**src/rtl/dram_arbiter_if.sv**
```systemverilog
// ============================================================================
// Module      : dram_arbiter_if
// Description : Bus bundle between the CPU path, the VGA line fetcher, the
//               SDRAM controller and the dram_arbiter. The master modport is
//               the arbiter's view; slave is the view of the surrounding
//               requesters and controller.
// Revision    : 1.0 - initial release
// ============================================================================
`default_nettype none

interface dram_arbiter_if;
    // CPU single-word path
    logic        cpu_req;
    logic [24:0] cpu_addr;
    logic        cpu_we;
    logic [15:0] cpu_wdata;
    logic        cpu_ack;
    logic [15:0] cpu_rdata;
    // VGA burst path
    logic        vga_req;
    logic [24:0] vga_addr;
    logic        vga_ack;
    // SDRAM controller command port
    logic        dram_start;
    logic [24:0] dram_addr;
    logic        dram_write_en;
    logic        dram_burst_en;
    logic [15:0] dram_data_in;
    logic        dram_data_ready;
    logic [15:0] dram_read_data;

    modport master (
        input  cpu_req, cpu_addr, cpu_we, cpu_wdata,
        output cpu_ack, cpu_rdata,
        input  vga_req, vga_addr,
        output vga_ack,
        output dram_start, dram_addr, dram_write_en, dram_burst_en, dram_data_in,
        input  dram_data_ready, dram_read_data
    );

    modport slave (
        output cpu_req, cpu_addr, cpu_we, cpu_wdata,
        input  cpu_ack, cpu_rdata,
        output vga_req, vga_addr,
        input  vga_ack,
        input  dram_start, dram_addr, dram_write_en, dram_burst_en, dram_data_in,
        output dram_data_ready, dram_read_data
    );
endinterface

`default_nettype wire

```
**src/rtl/dram_arbiter.sv**
```systemverilog
// ============================================================================
// Module      : dram_arbiter
// Description : Shares one SDRAM controller port between the CPU single-word
//               path and the VGA 32-word burst fetcher. Fixed priority to VGA
//               with a consecutive-grant cap that guarantees CPU service.
//               Each access runs IDLE -> ISSUE -> WAIT -> DONE.
//               Optional watchdog: define DRAM_ARB_TIMEOUT_EN to abort a WAIT
//               after TIMEOUT_CYCLES cycles and raise a sticky timeout_err.
// Revision    : 1.0 - initial release
// ============================================================================
`default_nettype none

module dram_arbiter #(
    parameter int VGA_MAX_CONSEC = 4,   // 1..15
    parameter int TIMEOUT_CYCLES = 63   // 1..255
) (
    input  wire logic     clk,
    input  wire logic     rst,          // synchronous, active-low
    dram_arbiter_if.master bus,
    output logic          busy,
    output logic          timeout_err
);

    localparam logic [3:0] C_VGA_MAX = 4'(VGA_MAX_CONSEC);

    typedef enum logic [1:0] {
        S_IDLE  = 2'd0,
        S_ISSUE = 2'd1,
        S_WAIT  = 2'd2,
        S_DONE  = 2'd3
    } state_t;

    state_t      state_q,  state_d;
    logic [3:0]  streak_q, streak_d;
    logic        owner_q,  owner_d;     // 1 = VGA owns the access, 0 = CPU
    logic        first_q,  first_d;     // marks the first WAIT cycle
    logic [24:0] addr_q,   addr_d;
    logic        we_q,     we_d;
    logic        burst_q,  burst_d;
    logic [15:0] wdata_q,  wdata_d;
    logic [15:0] rdata_q,  rdata_d;

`ifdef DRAM_ARB_TIMEOUT_EN
    localparam logic [7:0] C_TIMEOUT = 8'(TIMEOUT_CYCLES);
    logic [7:0]  wcnt_q,   wcnt_d;
    logic        terr_q,   terr_d;
`endif

    // Next-state, grant decision and command latching
    always_comb begin
        state_d  = state_q;
        streak_d = streak_q;
        owner_d  = owner_q;
        first_d  = first_q;
        addr_d   = addr_q;
        we_d     = we_q;
        burst_d  = burst_q;
        wdata_d  = wdata_q;
        rdata_d  = rdata_q;
`ifdef DRAM_ARB_TIMEOUT_EN
        wcnt_d   = wcnt_q;
        terr_d   = terr_q;
`endif
        case (state_q)
            S_IDLE: begin
                if (bus.vga_req && (!bus.cpu_req || streak_q < C_VGA_MAX)) begin
                    state_d = S_ISSUE;
                    owner_d = 1'b1;
                    addr_d  = bus.vga_addr;
                    burst_d = 1'b1;
                    we_d    = 1'b0;
                    // Only count VGA wins that actually held off the CPU
                    if (!bus.cpu_req)
                        streak_d = 4'd0;
                    else if (streak_q != 4'hF)
                        streak_d = streak_q + 4'd1;
                end else if (bus.cpu_req) begin
                    state_d  = S_ISSUE;
                    owner_d  = 1'b0;
                    addr_d   = bus.cpu_addr;
                    burst_d  = 1'b0;
                    we_d     = bus.cpu_we;
                    wdata_d  = bus.cpu_wdata;
                    streak_d = 4'd0;
                end
            end
            S_ISSUE: begin
                state_d = S_WAIT;
                first_d = 1'b1;
`ifdef DRAM_ARB_TIMEOUT_EN
                wcnt_d  = 8'd0;
`endif
            end
            S_WAIT: begin
                first_d = 1'b0;
                // Ready is stale in the first WAIT cycle: the controller is
                // still reacting to the start strobe.
                if (!first_q && bus.dram_data_ready) begin
                    state_d = S_DONE;
                    if (!owner_q && !we_q)
                        rdata_d = bus.dram_read_data;
                end
`ifdef DRAM_ARB_TIMEOUT_EN
                else begin
                    wcnt_d = wcnt_q + 8'd1;
                    if (wcnt_q + 8'd1 == C_TIMEOUT) begin
                        state_d = S_DONE;
                        terr_d  = 1'b1;
                        if (!owner_q && !we_q)
                            rdata_d = 16'hFFFF;
                    end
                end
`endif
            end
            S_DONE: begin
                state_d = S_IDLE;
            end
            default: begin
                state_d = S_IDLE;
            end
        endcase
    end

    // State and datapath registers with synchronous active-low reset
    always_ff @(posedge clk) begin
        if (!rst) begin
            state_q  <= S_IDLE;
            streak_q <= 4'd0;
            owner_q  <= 1'b0;
            first_q  <= 1'b0;
            addr_q   <= 25'd0;
            we_q     <= 1'b0;
            burst_q  <= 1'b0;
            wdata_q  <= 16'd0;
            rdata_q  <= 16'd0;
        end else begin
            state_q  <= state_d;
            streak_q <= streak_d;
            owner_q  <= owner_d;
            first_q  <= first_d;
            addr_q   <= addr_d;
            we_q     <= we_d;
            burst_q  <= burst_d;
            wdata_q  <= wdata_d;
            rdata_q  <= rdata_d;
        end
    end

`ifdef DRAM_ARB_TIMEOUT_EN
    // Watchdog counter and sticky error flag
    always_ff @(posedge clk) begin
        if (!rst) begin
            wcnt_q <= 8'd0;
            terr_q <= 1'b0;
        end else begin
            wcnt_q <= wcnt_d;
            terr_q <= terr_d;
        end
    end
    assign timeout_err = terr_q;
`else
    logic [7:0] unused_timeout;
    assign unused_timeout = 8'(TIMEOUT_CYCLES);
    assign timeout_err    = 1'b0;
`endif

    // Strobes and acks decode straight from state so reset forces them low
    assign bus.dram_start    = (state_q == S_ISSUE);
    assign bus.cpu_ack       = (state_q == S_DONE) && !owner_q;
    assign bus.vga_ack       = (state_q == S_DONE) &&  owner_q;
    assign busy              = (state_q != S_IDLE);
    assign bus.dram_addr     = addr_q;
    assign bus.dram_write_en = we_q;
    assign bus.dram_burst_en = burst_q;
    assign bus.dram_data_in  = wdata_q;
    assign bus.cpu_rdata     = rdata_q;

endmodule

`default_nettype wire

```
**src/flat_wrapper.sv**
```systemverilog
// flat-port wrapper written by rule: the top's interface ports become plain ports
module dram_arbiter_flat 
#(
    parameter int VGA_MAX_CONSEC = 4,           
    parameter int TIMEOUT_CYCLES = 63            
)
  (clk, rst, busy, timeout_err, bus_cpu_req, bus_cpu_addr, bus_cpu_we, bus_cpu_wdata, bus_cpu_ack, bus_cpu_rdata, bus_vga_req, bus_vga_addr, bus_vga_ack, bus_dram_start, bus_dram_addr, bus_dram_write_en, bus_dram_burst_en, bus_dram_data_in, bus_dram_data_ready, bus_dram_read_data);
  dram_arbiter_if bus_i ();
  input  wire logic clk;
  input  wire logic rst;
  output logic busy;
  output logic timeout_err;
  input wire logic [$bits(bus_i.cpu_req)-1:0] bus_cpu_req;
  input wire logic [$bits(bus_i.cpu_addr)-1:0] bus_cpu_addr;
  input wire logic [$bits(bus_i.cpu_we)-1:0] bus_cpu_we;
  input wire logic [$bits(bus_i.cpu_wdata)-1:0] bus_cpu_wdata;
  output wire logic [$bits(bus_i.cpu_ack)-1:0] bus_cpu_ack;
  output wire logic [$bits(bus_i.cpu_rdata)-1:0] bus_cpu_rdata;
  input wire logic [$bits(bus_i.vga_req)-1:0] bus_vga_req;
  input wire logic [$bits(bus_i.vga_addr)-1:0] bus_vga_addr;
  output wire logic [$bits(bus_i.vga_ack)-1:0] bus_vga_ack;
  output wire logic [$bits(bus_i.dram_start)-1:0] bus_dram_start;
  output wire logic [$bits(bus_i.dram_addr)-1:0] bus_dram_addr;
  output wire logic [$bits(bus_i.dram_write_en)-1:0] bus_dram_write_en;
  output wire logic [$bits(bus_i.dram_burst_en)-1:0] bus_dram_burst_en;
  output wire logic [$bits(bus_i.dram_data_in)-1:0] bus_dram_data_in;
  input wire logic [$bits(bus_i.dram_data_ready)-1:0] bus_dram_data_ready;
  input wire logic [$bits(bus_i.dram_read_data)-1:0] bus_dram_read_data;
  assign bus_i.cpu_req = bus_cpu_req;
  assign bus_i.cpu_addr = bus_cpu_addr;
  assign bus_i.cpu_we = bus_cpu_we;
  assign bus_i.cpu_wdata = bus_cpu_wdata;
  assign bus_cpu_ack = bus_i.cpu_ack;
  assign bus_cpu_rdata = bus_i.cpu_rdata;
  assign bus_i.vga_req = bus_vga_req;
  assign bus_i.vga_addr = bus_vga_addr;
  assign bus_vga_ack = bus_i.vga_ack;
  assign bus_dram_start = bus_i.dram_start;
  assign bus_dram_addr = bus_i.dram_addr;
  assign bus_dram_write_en = bus_i.dram_write_en;
  assign bus_dram_burst_en = bus_i.dram_burst_en;
  assign bus_dram_data_in = bus_i.dram_data_in;
  assign bus_i.dram_data_ready = bus_dram_data_ready;
  assign bus_i.dram_read_data = bus_dram_read_data;
  dram_arbiter #(.VGA_MAX_CONSEC(VGA_MAX_CONSEC), .TIMEOUT_CYCLES(TIMEOUT_CYCLES)) u_core (.clk(clk), .rst(rst), .bus(bus_i), .busy(busy), .timeout_err(timeout_err));
endmodule
```
**config.mk**
```make
export PLATFORM = asap7
export DESIGN_NAME = dram_arbiter_flat
export DESIGN_NICKNAME = d
export VERILOG_FILES = /design/src/rtl/dram_arbiter_if.sv /design/src/rtl/dram_arbiter.sv /design/src/flat_wrapper.sv
export SDC_FILE = /design/constraint.sdc
export NUM_CORES = 1
export LEC_CHECK = 0
export BUFFER_PORTS_ARGS = -buffer_cell BUFx2_ASAP7_75t_R
export CAP_MARGIN = 40
export CELL_PAD_IN_SITES_DETAIL_PLACEMENT = 2
export CELL_PAD_IN_SITES_GLOBAL_PLACEMENT = 2
export CORE_ASPECT_RATIO = 2
export CORE_UTILIZATION = 28
export CORNER = TC
export CTS_BUF_LIST = BUFx4_ASAP7_75t_R BUFx8_ASAP7_75t_R BUFx16f_ASAP7_75t_R
export CTS_CLUSTER_DIAMETER = 5
export DETAILED_ROUTE_END_ITERATION = 8
export GPL_TIMING_DRIVEN = 1
export PLACE_DENSITY = 0.77
export SYNTH_ARGS = -nofsm -noshare
export SYNTH_HDL_FRONTEND = slang
export SYNTH_SLANG_ARGS = --single-unit
```
**constraint.sdc**
```tcl
# times in ps, capacitances in fF
create_clock -name clk -period 599 [get_ports clk]
set_clock_uncertainty 5 [all_clocks]
set_input_delay 59.9 -clock clk [delete_from_list [all_inputs] [get_ports clk]]
set_output_delay 59.9 -clock clk [all_outputs]
set_load 5 [all_outputs]
```
Word level (Yosys, flattened, before mapping)
Index checks and enable logic that the tools add are counted.

Bits of input ports: 88. Word-level logic and storage cells: 52. Output and inout bits: 64. Flip-flop bits (word level): 66.

Add/subtract/negate cells: 1. Reduce and logical (&&, ||, !) cells: 19. Bitwise operators: 1. Magnitude comparators: 1. Mux-type cells: 15. Eq/ne operators: 7.

Operators by type and width (number): two-way mux 25 bit (2); two-way mux 4 bit (4); AND reduction 3 bit (3); case mux 2 bit (4 select lines) (1); two-way mux 2 bit (3); nonzero test 2 bit (3); logical AND 1 bit (5); adder 4 x 1 -> 4 bit, second input constant (1); == test 2 bit, second input constant (2); logical NOT 1 bit (4); < comparator 4 x 3 -> 1 bit, second input constant (1); two-way mux 1 bit (4); inequality test 4 bit, second input constant (1); AND reduction 2 bit (2); inequality test 3 x 2 -> 1 bit, second input constant (1); inequality test 3 bit, second input constant (1); == test 2 x 1 -> 1 bit, second input constant (1); logical NOT 2 bit (1); inequality test 2 x 1 -> 1 bit, second input constant (1); case mux 1 bit (2 select lines) (1); logical OR 1 bit (1); NOT 1 bit (1).

Logic depth before layout (Yosys ltp)
Word-level depth: 5. Mapped depth: 6. Gate-level depth less buffers: 5.

Least setup slack after synthesis
OpenSTA, ideal clock, no wires.

Path type: register to register. Start point: register u_core.owner_q. End point: register u_core.rdata_q[1] (netlist: u_core.bus.cpu_rdata[1]). Cell stages (with the launch flop): 7. Path buffers: 2. Period minus slack after synthesis: 251.7 ps. Library setup time: 20.1 ps. Arrival time: 226.6 ps. Setup slack: 347.3 ps. Data required time: 573.9 ps. Cells stage by stage: DFFHQNx1 -> INVx1 -> OR5x1 -> BUFx2 -> BUFx3 -> NAND2x1 -> OA211x2.

Word-level cells in the longest chain between the ends: 3.

RTL lines: from (decl) (RTL line dram_arbiter.sv:35) `logic owner_q, owner_d;`; from (signal assigned) (RTL line dram_arbiter.sv:139) `owner_q <= owner_d;`; logical NOT 1 bit (RTL line dram_arbiter.sv:100) `if (!owner_q && !we_q)`; logical AND 1 bit (RTL line dram_arbiter.sv:100); AND reduction 3 bit (no source line); to (signal assigned) (RTL line dram_arbiter.sv:145) `rdata_q <= rdata_d;`; to (decl) (RTL line dram_arbiter.sv:41) `logic [15:0] rdata_q, rdata_d;`.

No other way between the ends. A chain may end at the register's enable or synchronous reset.

Worst setup path in the final report
Start point: register u_core.streak_q[2]. End point: register u_core.we_q (netlist: u_core.bus.dram_write_en).

Word-level cells in the longest chain between the ends: 5. Elaborated cells on any way between the ends: 6. Classes of those cells: 1 x order compare; 1 x mux; 4 x reduce/logical.

RTL lines: from (decl) (RTL line dram_arbiter.sv:34) `logic [3:0] streak_q, streak_d;`; from (signal assigned) (RTL line dram_arbiter.sv:138) `streak_q <= streak_d;`; < comparator 4 x 3 -> 1 bit * (RTL line dram_arbiter.sv:66) `if (bus.vga_req && (!bus.cpu_req || streak_q < C_VGA_MAX)) begin`; logical OR 1 bit * (RTL line dram_arbiter.sv:66); logical AND 1 bit * (RTL line dram_arbiter.sv:66); nonzero test 2 bit (no source line); AND reduction 2 bit (no source line); to (signal assigned) (RTL line dram_arbiter.sv:142) `we_q <= we_d;`; to (decl) (RTL line dram_arbiter.sv:38) `logic we_q, we_d;`.

Every way passes the cells marked *; elsewhere a longest branch is shown, timed or not.

==> results.yml <==
setup_path:
  cp.required_ps: 644
  endpoint: "u_core.bus.dram_write_en"
  path_cells: "AND2x4, NOR3x1, AO22x1, AND2x2"
  worst_path_max_delay_cell: "DFFHQNx1"
  path_depth: 4
  end_kind: "flip-flop"
  max_stage_delay_ps: 119
  critPathMaxFanout: 27
  rr_endpoint: "u_core.bus.dram_write_en"
  cp_top_family: "simple AND/OR/NAND/NOR gates"
  crit_start: "u_core.streak_q[2]"
  r2r-start: "u_core.streak_q[2]"
  path_class: "flip-flop to flip-flop"
  r2r_cells: 4
  cp_num_buf_inv: 0
  startpoint_type: "flip-flop"
  worstPathArrival_ps: 370
  reg2reg_slack_ps: 273
yosys:
  synth_comb_area_leader: "compound AO/OA/AOI/OAI gates"
  yosys_warnings: 1
  synth_top_area_cell: "DFFHQNx1"
  synth_compound_area_frac: 0.2894
  syn_area_per_cell_um2: 0.1239
  syn_nets: 445
  synth_area_leaders: "DFFHQNx1 (43%), OA211x2 (21%), NAND2x1 (7.7%)"
  synth-adder-area-share: 0
  syn-cell-area_um2: 44.24
  yosys.area_share.simple: 0.1599
  synth_ff_type: "DFFHQNx1"
  synth_top_area_frac: 0.4285
  async_reset_ff_frac: 0
  ys_seq_elements: 65
  ys_seq_area_frac: 0.4285
  synthCells: 357
  yosysUniqueCellTypes: 26
  synth_xor_area_frac: 0
floorplan:
  chipHeight_um: 19.77
  core_um2: 155.4
  placementRows: 65
  io_pins: 152
  design.die.area_um2: 215.3
  chipWidth_um: 10.89
  initial_core_util: 0.2846
sta:
  fmax_mhz: 3072
  period_needed_ps: 325.5
  finalHoldViolations: 0
  max-slew-margin-rel: 0.4019
  worstMarginPinSlew_ps: 191.4
  slew_violations: 0
  worst_slack_ps: 273.5
  finalHoldWorstSlack_ps: 20.24
  setup_viol: 0
  period_share: 0.5435
  tns_ps: 0
  rsz0062_at_grt: "no"
placed_design:
  hpwlAfterDp_um: 945
  port_buffers: 150
  place.gp.congestion: 0.5073
  placedCellCount: 608
  post-place-ws_ps: 263.0
route:
  dr_wl_m4_um: 95
  m2_length_um: 385
  drc_errors: 0
  drt_iter0_drc: 68
  vias: 3605
  drtAntennaViolNets: 0
  route.m3.wl_um: 644
  wirelength_um: 1212
  wl_per_cell_um: 1.939
  drtPass1Iterations: 3
  vias_per_cell: 5.768
power:
  powerDensity_nw_per_um2: 5945
  ir_drop_mv: 1.184
  p_leak_nw: 51.76
cts:
  postCtsSetupBuffers: 0
  clkSinkCount: 65
  htree_levels: 3
  cts_tree: "built"
  worstSkewPairLatency_ps: 63
  post_cts_resized: 0
  clock-root-buffer: "BUFx4"
  numCtsBuffers: 9
  clock_path_buffers: 2
  cts.clk_slew.worst_paths_ps: 25
  postCtsHoldBufs: 0
global_route:
  grt_overflow_total: 0
  grt_pass1_wl_um: 1896
  grtUsageTotal: 0.06940
  grt_pass1_vias: 3944
  grt_max_degree: 66
final_layout:
  num-fill-cells: 999
  fin_util: 0.3778
  fin_cells: 625
  area_growth_pct: 32.73
  layout.nets: 578
  diodes: 0
  drive_gt1_frac: 0.5717
hold_path:
  hp-class: "input port to flip-flop"
  hold_path_depth: 2
flow_run:
  drv_cap: 0
run_status:
  status: "complete, no violations"
[metal layers]
layer	vias up	global-route usage	share of wire
M6	0	0	0
M1	1456	-	-
M7	-	0	0
M4	82	0.03068	0.078
M2	1854	0.1096	0.32
M3	213	0.1630	0.53
M5	0	0.03155	0.072
[area by class of cell]
type	count	area, um2	share of cell area
multi-input combinational	194	19.87	0.3385
sequential	65	18.95	0.3228
timing repair buffer	152	11.23	0.1912
tap	130	3.791	0.06456
inverter	67	2.989	0.05091
clock buffer	11	1.414	0.02409
clock inverter	5	0.4228	0.007201
tie	1	0.04374	0.0007450
[worst min path at each step]
stage | slack [ps] | start | endpoint
after floorplan | 62 | u_core.state_q[0] | u_core.state_q[0]
final | 20 | bus_dram_read_data[4] | u_core.bus.cpu_rdata[4]
after global placement | 67 | u_core.state_q[0] | u_core.state_q[0]
after CTS | 19 | bus_dram_read_data[10] | u_core.bus.cpu_rdata[10]
after detailed placement | 69 | u_core.state_q[0] | u_core.state_q[0]
after global routing | 16 | bus_dram_read_data[5] | u_core.bus.cpu_rdata[5]
[per-stage QoR]
stage               cell area (um2)  power [W]
floorplan                     44.24  0.0002291
global placement              56.67  0.0002555
detailed placement            56.67  0.0002566
CTS                           58.51  0.0003519
global route                  58.71  0.0003604
finish                        58.71  0.0003490
[synthesized netlist by cell type, types with 2 or more instances]
master	count
BUFx2	25
AND3x1	6
INVx1	65
OAI21x1	2
DFFHQNx1	65
NAND2x1	39
BUFx4f	2
OA21x2	7
BUFx3	2
AND2x2	7
OR2x2	17
OA211x2	78
AND2x4	2
AO22x1	3
AO21x1	25
OR3x1	2
[logic make-up (layout without fill, tap and decap cells)]
| group | after synthesis | in the layout |
|---|---|---|
| simple gates | 78 | 78 |
| buf+inv | 97 | 235 |
| flops | 65 | 65 |
| other cells | 1 | 1 |
| compound gates | 116 | 116 |
[flip-flops by register name, indices dropped and copies added (netlist names)]
signal and cells:
u_core.bus.cpu_rdata 16, u_core.streak_q 3, u_core.first_q 1, u_core.state_q 2, u_core.bus.dram_addr 25, u_core.owner_q 1, u_core.bus.dram_write_en 1, u_core.bus.dram_data_in 16
[cell usage in the layout (no fill, tap or decap)]
cell,Yosys,final
AND2x2,7,7
AND2x4,2,2
AND3x1,6,6
AND4x1,1,1
AO21x1,25,25
AO222x2,1,1
AO22x1,3,3
BUFx10,0,1
BUFx16f,0,1
BUFx2,25,150
BUFx3,2,1
BUFx4,0,9
BUFx8,0,1
DFFHQNx1,65,65
INVx1,65,65
INVx2,1,1
INVx3,0,3
INVx4,1,1
INVx5,0,2
NAND2x1,39,39
NOR2x1,1,1
NOR3x1,1,1
OA211x2,78,78
OA21x2,7,7
OAI21x1,2,2
OR2x2,17,17
OR3x1,2,2
OR3x2,1,1
OR5x1,1,1
TIELOx1,1,1
[power by group]
part	internal, W	total (W)	switching (W)
logic	0.0000437	0.0000967	0.0000530
registers	0.000146	0.000154	0.00000772
clock network	0.0000478	0.0000988	0.0000510
total	0.000237	0.000349	0.000112
Note: power is estimated with default switching activity, not from simulation.
